--- src/rtl/multi_step_pulse_gen.sv ---
// Multi-channel button front end.
// Each channel has a 2-FF synchroniser, a debouncer, and a press FSM.
// The FSM produces step, release, long-press and auto-repeat indications.
// Every output is registered.
module multi_step_pulse_gen #(
  parameter int unsigned          N_CH     = 5,
  parameter int unsigned          DEB_CYC  = 100000,
  parameter int unsigned          HOLD_CYC = 50000000,
  parameter int unsigned          RPT_CYC  = 10000000,
  parameter logic [N_CH-1:0]      RPT_EN   = '0
) (
  input  logic            clk,
  input  logic            rst,
  input  logic [N_CH-1:0] btn,
  output logic [N_CH-1:0] level,
  output logic [N_CH-1:0] step_pulse,
  output logic [N_CH-1:0] release_pulse,
  output logic [N_CH-1:0] long_press,
  output logic            any_pulse
);

  // state   | meaning
  // IDLE    | debounced level low, waiting for a press
  // PRESSED | held, counting toward long press (frozen once declared without repeat)
  // REPEAT  | long press with auto-repeat, stepping every RPT_CYC cycles
  typedef enum logic [1:0] {
    IDLE    = 2'd0,
    PRESSED = 2'd1,
    REPEAT  = 2'd2
  } state_t;

  localparam int unsigned DW     = $clog2(DEB_CYC + 1);
  localparam int unsigned HMAX   = (HOLD_CYC > RPT_CYC) ? HOLD_CYC : RPT_CYC;
  localparam int unsigned HW     = $clog2(HMAX + 1);
  localparam logic [DW-1:0] DEB_TC  = DW'(DEB_CYC - 1);
  localparam logic [HW-1:0] HOLD_TC = HW'(HOLD_CYC - 1);
  localparam logic [HW-1:0] RPT_TC  = HW'(RPT_CYC - 1);

  logic [N_CH-1:0] sync1_q;
  logic [N_CH-1:0] sync2_q;
  logic [N_CH-1:0] step_nxt;

  // Two-stage synchroniser for the asynchronous buttons.
  always_ff @(posedge clk) begin
    if (!rst) begin
      sync1_q <= '0;
      sync2_q <= '0;
    end else begin
      sync1_q <= btn;
      sync2_q <= sync1_q;
    end
  end

  // Combined step indicator, registered alongside the per-channel step pulses.
  always_ff @(posedge clk) begin
    if (!rst) any_pulse <= 1'b0;
    else      any_pulse <= |step_nxt;
  end

  for (genvar i = 0; i < N_CH; i++) begin : g_ch
    logic [DW-1:0] cnt_q, cnt_d;
    logic          level_q, lvl_d;
    state_t        state_q, state_d;
    logic [HW-1:0] hcnt_q, hcnt_d;
    logic          long_q, long_d;
    logic          step_q, step_d;
    logic          rel_q, rel_d;

    // Debounce: the level follows the synchronised input only after DEB_CYC
    // consecutive disagreeing cycles.
    always_comb begin
      cnt_d = '0;
      lvl_d = level_q;
      if (sync2_q[i] != level_q) begin
        if (cnt_q == DEB_TC) begin
          lvl_d = sync2_q[i];
          cnt_d = '0;
        end else begin
          cnt_d = cnt_q + DW'(1);
        end
      end
    end

    // Press FSM. It acts on the next debounced level, so the step and release
    // pulses register on the same edge as the level change.
    always_comb begin
      state_d = state_q;
      hcnt_d  = hcnt_q;
      long_d  = long_q;
      step_d  = 1'b0;
      rel_d   = 1'b0;
      case (state_q)
        IDLE: begin
          if (lvl_d && !level_q) begin
            state_d = PRESSED;
            step_d  = 1'b1;
            hcnt_d  = '0;
          end
        end
        PRESSED: begin
          if (!lvl_d) begin
            state_d = IDLE;
            rel_d   = 1'b1;
            long_d  = 1'b0;
            hcnt_d  = '0;
          end else if (!long_q) begin
            if (hcnt_q == HOLD_TC) begin
              long_d = 1'b1;
              hcnt_d = '0;
              if (RPT_EN[i]) begin
                step_d  = 1'b1;
                state_d = REPEAT;
              end
            end else begin
              hcnt_d = hcnt_q + HW'(1);
            end
          end
        end
        REPEAT: begin
          if (!lvl_d) begin
            state_d = IDLE;
            rel_d   = 1'b1;
            long_d  = 1'b0;
            hcnt_d  = '0;
          end else if (hcnt_q == RPT_TC) begin
            step_d = 1'b1;
            hcnt_d = '0;
          end else begin
            hcnt_d = hcnt_q + HW'(1);
          end
        end
        default: begin
          state_d = IDLE;
          hcnt_d  = '0;
          long_d  = 1'b0;
        end
      endcase
    end

    // Per-channel state and output registers.
    always_ff @(posedge clk) begin
      if (!rst) begin
        cnt_q   <= '0;
        level_q <= 1'b0;
        state_q <= IDLE;
        hcnt_q  <= '0;
        long_q  <= 1'b0;
        step_q  <= 1'b0;
        rel_q   <= 1'b0;
      end else begin
        cnt_q   <= cnt_d;
        level_q <= lvl_d;
        state_q <= state_d;
        hcnt_q  <= hcnt_d;
        long_q  <= long_d;
        step_q  <= step_d;
        rel_q   <= rel_d;
      end
    end

    assign step_nxt[i]      = step_d;
    assign level[i]         = level_q;
    assign step_pulse[i]    = step_q;
    assign release_pulse[i] = rel_q;
    assign long_press[i]    = long_q;
  end

endmodule
--- config.mk ---
export PLATFORM = ihp-sg13g2
export DESIGN_NAME = multi_step_pulse_gen
export DESIGN_NICKNAME = d
export VERILOG_FILES = /design/src/rtl/multi_step_pulse_gen.sv
export SDC_FILE = /design/constraint.sdc
export NUM_CORES = 1
export LEC_CHECK = 0
export BUFFER_PORTS_ARGS = -buffer_cell sg13g2_buf_4
export CAP_MARGIN = 5
export CELL_PAD_IN_SITES_DETAIL_PLACEMENT = 1
export CELL_PAD_IN_SITES_GLOBAL_PLACEMENT = 1
export CORE_AREA = 22 22 316 319
export CTS_CLUSTER_SIZE = 8
export DETAILED_ROUTE_END_ITERATION = 10
export DIE_AREA = 0 0 338 341
export PLACE_DENSITY = 0.55
export SLEW_MARGIN = 20
export SYNTH_ARGS = -nofsm -noshare
export SYNTH_HDL_FRONTEND = slang
export SYNTH_SLANG_ARGS = --single-unit
--- constraint.sdc ---
create_clock -name clk -period 3.2 [get_ports clk]
set_input_delay 0.48 -clock clk [delete_from_list [all_inputs] [get_ports clk]]
set_output_delay 0.48 -clock clk [all_outputs]
set_load 0.05 [all_outputs]
==> results.json, run 1 <==
{
  "status": "completed",
  "p_comb_share_pct": 1.2,
  "ys_seq_area_share_pct": 51.29,
  "worst_setup_path_start_kind": "flop",
  "synth_top_area_share_pct": 51.29,
  "dp_hpwl_um": 29500,
  "ir_drop_v": 0.006421,
  "drv_cap": 0,
  "gp_congestion": 0.4610,
  "ios": 28,
  "synthCells": 1462,
  "cts-htree-levels": 3,
  "slew_violations": 0,
  "drive_gt1_share_pct": 4.740,
  "num_vias": 9653,
  "end_kind": "flop",
  "overflow": 0,
  "avgSynthCellArea_sq_um": 16.40,
  "crit_arrival_ns": 2.13,
  "switching_share_pct": 14.55,
  "hp-class": "flop to flop",
  "ys_ff_latch": 251,
  "start_util_pct": 27.68,
  "cts_buffers": 41,
  "worst_pin_slew_ns": 0.6590,
  "grt_max_degree": 9,
  "grt_pass1_vias": 10450,
  "drcViolationCount": 0,
  "drv_fanout": 0,
  "nFillCells": 6128,
  "grt_pass1_wl_um": 65400,
  "synth_cell_type_count": 34,
  "ant_nets": 0,
  "synth_area_leaders": "dfrbpq_1 51%, nor2_1 7.1%, xnor2_1 5.1%",
  "tns_ns": 0,
  "fin_nets": 1738,
  "fmaxAchievable_mhz": 500.3,
  "portBuffers": 27,
  "synthesis.area_sq_um": 23970,
  "die_y_um": 341,
  "p_sw_mw": 1.054,
  "ctsResizeCount": 0,
  "powerDensity_nw_per_um2": 262.2,
  "path_max_fanout": 7,
  "grt_antenna_before_repair": 0,
  "slowest_stage": "a221oi_1",
  "wl_per_cell_um": 22.83,
  "grt_usage_pct": 4.627,
  "path_clk_slew_ns": 0.02,
  "cp_num_buf_inv": 1,
  "viasPerCell": 5.580,
  "critical_path_class": "flop to flop",
  "die_area_sq_um": 115300,
  "clkLatencyLatePin_ns": 0.27,
  "p_leak_nw": 3657,
  "power_frac_clock_pct": 39.9,
  "cts_buffer_depth": 3,
  "cts_tree": "built",
  "area_growth_syn_to_layout_pct": 15.29,
  "first_pass_iters": 4,
  "hold_depth": 1,
  "max_slew_margin_pct": 73.72,
  "cts_sinks": 251,
  "worst-r2r-cell-count": 8,
  "power_frac_seq_pct": 58.9,
  "cts-root-buf": "buf_16",
  "rsz0062_at_grt": "no",
  "die_width_um": 338,
  "cts_setup_buffers": 0,
  "crit_family": "simple AND/OR/NAND/NOR gates",
  "routed_wl_um": 39500,
  "yosys.area.top_type": "dfrbpq_1",
  "fin_worst_skew_ns": 0.005149,
  "yosysWarningCount": 1,
  "n_tap_cell": 0,
  "drt_iter0_drc": 335,
  "hold-worst-slack_ns": 0.2586,
  "crit_cells": 8,
  "hold_violations": 0,
  "post-route-period-util_pct": 62.47,
  "internal_power_mw": 6.189,
  "cp.required_ns": 3.34,
  "period_needed_ns": 1.999,
  "finalSetupViolCount": 0,
  "num_antenna_cells": 0,
  "rows": 78,
  "path_cells": "and4_1 > and2_1 > nand4_1 > a221oi_1 > and2_1 > buf_1 > nand4_1 > o21ai_1",
  "max_stage_delay_ns": 0.42,
  "ctsHoldBuffers": 0,
  "core_area_sq_um": 86610
}
-- sequential cells by signal, indices dropped and copies added (netlist names) --
signal and count:
g_ch.hcnt_q 130, g_ch.cnt_q 85, g_ch.level_q 5, g_ch.long_q 5, g_ch.rel_q 5, g_ch.state_q 5, g_ch.step_q 5, sync1_q 5
sync2_q 5, any_pulse 1
-- power by group through the flow --
stage               sequential, mW  combinational [mW]  clock (mW)
floorplan                     4.30              0.0652           0
global placement              4.30              0.0887           0
detailed placement            4.30              0.0888           0
CTS                           4.26              0.0891        2.98
global route                  4.26               0.108        3.10
finish                        4.27              0.0901        2.89
-- kinds of logic after synthesis --
logic type / share of synthesized area (%)
flip-flops: 51.29
multiplexers: 0.9083
AO/OA/AOI/OAI: 5.192
buffers and inverters: 4.768
XOR/XNOR: 9.809
other: 0.03028
AND/OR/NAND/NOR: 28.00
-- path summary, 6_finish.rpt --
path                                                   from                               to  slack (ns)
worst max register to register  g_ch[1].cnt_q[0]$_SDFF_PP0_  g_ch[1].hcnt_q[14]$_SDFFE_PN0P_        1.20
worst max-delay path            g_ch[1].cnt_q[0]$_SDFF_PP0_  g_ch[1].hcnt_q[14]$_SDFFE_PN0P_        1.20
worst min register to register        sync1_q[3]$_SDFF_PN0_            sync2_q[3]$_SDFF_PN0_        0.26
worst min-delay path                  sync1_q[3]$_SDFF_PN0_            sync2_q[3]$_SDFF_PN0_        0.26
-- cell type report --
cell class	instances	area, sq um	share of cell area (%)
Multi-Input combinational cell	1048	10530	38.08
Tie cell	251	1822	6.591
Sequential cell	251	12300	44.49
Inverter	60	326.6	1.182
Timing Repair Buffer	78	762.0	2.757
Clock buffer	42	1905	6.893
-- worst register-to-register path, stage by stage, from the launching register on --
cell and delay (ns):
dfrbpq_1 0.22, and4_1 0.21, and2_1 0.16, nand4_1 0.21, a221oi_1 0.42, and2_1 0.26
buf_1 0.16, nand4_1 0.13, o21ai_1 0.10
-- routing by layer --
| metal | wire, um | vias up | track usage (%) |
|---|---|---|---|
| Metal1 | - | 5370 | - |
| Metal2 | 21380 | 4248 | 11.09 |
| Metal3 | 17970 | 35 | 7.708 |
| Metal4 | 150 | 0 | 0.01468 |
| Metal5 | 0 | - | 0 |
-- cell usage after synthesis --
| cell | n |
|---|---|
| nor3_1 | 48 |
| tiehi | 1 |
| nor2_2 | 2 |
| nand3_1 | 74 |
| nand2b_1 | 20 |
| nor2_1 | 234 |
| or2_1 | 10 |
| and4_1 | 20 |
| buf_1 | 77 |
| nand4_1 | 54 |
| buf_4 | 3 |
| inv_1 | 60 |
| and3_1 | 13 |
| mux2_1 | 12 |
| nor2b_1 | 27 |
| xor2_1 | 78 |
| o21ai_1 | 63 |
| a22oi_1 | 4 |
| nand2_1 | 118 |
| buf_2 | 21 |
| nor4_1 | 32 |
| and4_2 | 1 |
| or3_1 | 16 |
| or4_1 | 8 |
| nor4_2 | 8 |
| a21oi_1 | 40 |
| a21o_1 | 13 |
| and2_1 | 51 |
| buf_8 | 1 |
| xnor2_1 | 84 |
| a221oi_1 | 7 |
| nor3_2 | 2 |
| nand3b_1 | 9 |
| dfrbpq_1 | 251 |
-- metrics by stage --
| step | worst slack [ns] | cells | util [%] | cell area, sq um | power, mW |
|---|---|---|---|---|---|
| floorplan | 1.641 | 1712 | - | 25790 | 4.363 |
| global placement | 1.136 | 1688 | 29.71 | 25730 | 4.388 |
| detailed placement | 1.070 | 1688 | 29.71 | 25730 | 4.388 |
| CTS | 1.160 | 1730 | 31.91 | 27640 | 7.329 |
| global route | 0.9309 | 1730 | 31.91 | 27640 | 7.471 |
| finish | 1.201 | 1730 | 31.91 | 27640 | 7.247 |
-- layout by cell type, fill, tap and decap left out, types with 54 or more instances in the layout --
| cell | n |
|---|---|
| xnor2_1 | 84 |
| xor2_1 | 78 |
| nand4_1 | 54 |
| nand2_1 | 118 |
| nor2_1 | 234 |
| dfrbpq_1 | 251 |
| nand3_1 | 74 |
| o21ai_1 | 63 |
| tiehi | 251 |
| inv_1 | 60 |
No activity file was read; power rests on OpenSTA's default activity.
==> run 2: changes to the inputs <==
--- a/config.mk
+++ b/config.mk
@@ -13,7 +13,7 @@
 export CTS_CLUSTER_SIZE = 8
 export DETAILED_ROUTE_END_ITERATION = 10
 export DIE_AREA = 0 0 338 341
-export PLACE_DENSITY = 0.55
+export PLACE_DENSITY = 0.57
 export SLEW_MARGIN = 20
 export SYNTH_ARGS = -nofsm -noshare
 export SYNTH_HDL_FRONTEND = slang
==> constraint.sdc (replaced) <==
create_clock -name clk -period 1.7 [get_ports clk]
set_input_delay 0.255 -clock clk [delete_from_list [all_inputs] [get_ports clk]]
set_output_delay 0.255 -clock clk [all_outputs]
set_load 0.05 [all_outputs]
==> run 2 against run 1 <==
  * Critical path depth unchanged
  * Largest power group unchanged
  * Sequential power increased by 88%
  * Total power increased by 88%
  * Largest cell class unchanged
  * Utilization increased by 0.90 points
==> results.json, run 2 (synthesized netlist as in run 1, its figures left out) <==
{
  "status": "completed",
  "core_area_sq_um": 86610,
  "holdPathEnd": "sync1_q[3]$_SDFF_PN0_",
  "max_stage_delay_ns": 0.23,
  "slew_violations": 0,
  "dp_hpwl_um": 30390,
  "cts_buffers": 41,
  "fmaxAchievable_mhz": 634.1,
  "post-route-period-util_pct": 92.76,
  "grt_antenna_before_repair": 0,
  "ctsHoldBuffers": 0,
  "finalSetupViolCount": 0,
  "max_slew_margin_pct": 87.64,
  "p_leak_nw": 3589,
  "path_cells": "or2_1 > nor4_2 > and4_1 > a221oi_1 > buf_1 > nor3_1 > a21oi_1 > a21o_1",
  "rsz0062_at_grt": "yes",
  "cts-root-buf": "buf_16",
  "die_y_um": 341,
  "period_needed_ns": 1.577,
  "hold_depth": 2,
  "cp.required_ns": 1.85,
  "gp_congestion": 0.4643,
  "drive_gt1_share_pct": 6.564,
  "portBuffers": 27,
  "grt_usage_pct": 4.696,
  "grt_max_degree": 9,
  "power_frac_seq_pct": 58.8,
  "routed_wl_um": 40140,
  "slowest_stage": "nor4_2",
  "nFillCells": 6219,
  "drv_cap": 0,
  "top_register": "g_ch.hcnt_q",
  "worst_pin_slew_ns": 0.3099,
  "worst_setup_path_start_kind": "flop",
  "hp-class": "input pin to flop",
  "regToRegStartpoint": "g_ch[2].cnt_q[12]$_SDFF_PP0_",
  "ios": 28,
  "end_kind": "flop",
  "mostFrequentLayoutCells": "251 x dfrbpq_1, 251 x tiehi, 233 x nor2_1",
  "wl_metal4_um": 128,
  "num_antenna_cells": 0,
  "metal3WireLength_um": 17290,
  "power_frac_clock_pct": 39.8,
  "fin_worst_skew_ns": 0.008779,
  "die_area_sq_um": 115300,
  "drcViolationCount": 0,
  "fin_area_sq_um": 28420,
  "p_sw_mw": 1.980,
  "regToRegSetupSlack_ns": 0.12,
  "viasPerCell": 5.474,
  "fin_nets": 1821,
  "switching_share_pct": 14.51,
  "tns_ns": 0,
  "rows": 78,
  "grt_pass1_wl_um": 66460,
  "final_util_pct": 32.81,
  "cts_sinks": 251,
  "hold_start": "btn[3]",
  "worst-r2r-cell-count": 8,
  "path_clk_slew_ns": 0.02,
  "cts-htree-levels": 3,
  "wl_metal2_um": 22720,
  "path_max_fanout": 4,
  "reg.largest.list": "g_ch.hcnt_q x130, g_ch.cnt_q x85",
  "n_tap_cell": 0,
  "cts_tree": "built",
  "grt_pass1_vias": 10860,
  "powerDensity_nw_per_um2": 480.2,
  "ant_nets": 0,
  "wl_per_cell_um": 22.14,
  "drt_iter0_drc": 306,
  "critical_path_class": "flop to flop",
  "postPlaceCellArea_sq_um": 26360,
  "crit_arrival_ns": 1.72,
  "p_comb_share_pct": 1.4,
  "hold_violations": 0,
  "cts_buffer_depth": 3,
  "first_pass_iters": 4,
  "r2r-end": "g_ch[2].hcnt_q[23]$_SDFFE_PN0P_",
  "ir_drop_v": 0.008810,
  "internal_power_mw": 11.66,
  "fin_total_pwr_mw": 13.65,
  "num_vias": 9925,
  "start_util_pct": 27.68,
  "overflow": 0,
  "die_width_um": 338,
  "area_growth_syn_to_layout_pct": 18.55,
  "largest_reg_flops": 130,
  "clkLatencyLatePin_ns": 0.27,
  "drv_fanout": 0
}
## run 2: cell count changes in the layout (fill, tap and decap cells not counted), sizes merged
cell / delta
buf: +83
## run 2: power by group through the flow
stage	Clock [mW]	Sequential (mW)	Combinational [mW]
after floorplan	0	8.09	0.123
after global placement	0	8.09	0.182
after detailed placement	0	8.09	0.183
after CTS	5.59	8.03	0.184
after global routing	5.81	8.02	0.224
final	5.43	8.03	0.189
## run 2: critical path, delay by kind of cell, from the launching register on
family	cells	cell delay (ns)
AND/OR/NAND/NOR	4	0.79
flip-flops	1	0.20
AO/OA/AOI/OAI	3	0.34
buffers and inverters	1	0.13
## run 2: worst max path at each step
stage / end / slack [ns] / start / cells after the start
final: g_ch[2].hcnt_q[23]$_SDFFE_PN0P_ / 0.12 / g_ch[2].cnt_q[12]$_SDFF_PP0_ / 8
after global routing: g_ch[0].hcnt_q[12]$_SDFFE_PN0P_ / 0.002 / g_ch[0].cnt_q[1]$_SDFF_PP0_ / 9
after CTS: g_ch[0].hcnt_q[21]$_SDFFE_PN0P_ / 0.04 / g_ch[0].cnt_q[6]$_SDFF_PP0_ / 9
after detailed placement: g_ch[0].hcnt_q[21]$_SDFFE_PN0P_ / 0.06 / g_ch[0].cnt_q[6]$_SDFF_PP0_ / 9
after global placement: g_ch[4].hcnt_q[21]$_SDFFE_PN0P_ / 0.08 / g_ch[4].hcnt_q[1]$_SDFFE_PN0P_ / 7
after floorplan: g_ch[3].hcnt_q[24]$_SDFFE_PN0P_ / 0.14 / g_ch[3].cnt_q[0]$_SDFF_PP0_ / 10
## run 2: layout make-up
| cell class | count | area [sq um] | area share, % |
|---|---|---|---|
| Multi-Input combinational cell | 1048 | 10590 | 37.25 |
| Clock buffer | 42 | 1905 | 6.704 |
| Timing Repair Buffer | 161 | 1484 | 5.223 |
| Inverter | 60 | 326.6 | 1.149 |
| Sequential cell | 251 | 12300 | 43.27 |
| Tie cell | 251 | 1822 | 6.410 |
## run 2: repair_timing
item	CTS	global route
setup endpoints to repair	0	72
endpoints found under the hold margin	0	0
resized for setup	0	19
setup buffers	0	9
## run 2: stage by stage
stage                     setup slack, ns  instances  hold WS, ns
final                              0.1230       1813       0.1451
after global routing             0.002320       1813      0.09263
after CTS                         0.03953       1804      0.09092
after detailed placement          0.05512       1762       0.2556
after global placement            0.08292       1762       0.2550
after floorplan                    0.1405       1712       0.2490
## run 2: routing by layer
layer,vias up,global-route usage (%),part of all wire [%]
Metal1,5543,-,-
Metal3,40,7.684,43
Metal2,4342,11.44,57
Metal4,0,0,0.32
Metal5,-,0,0
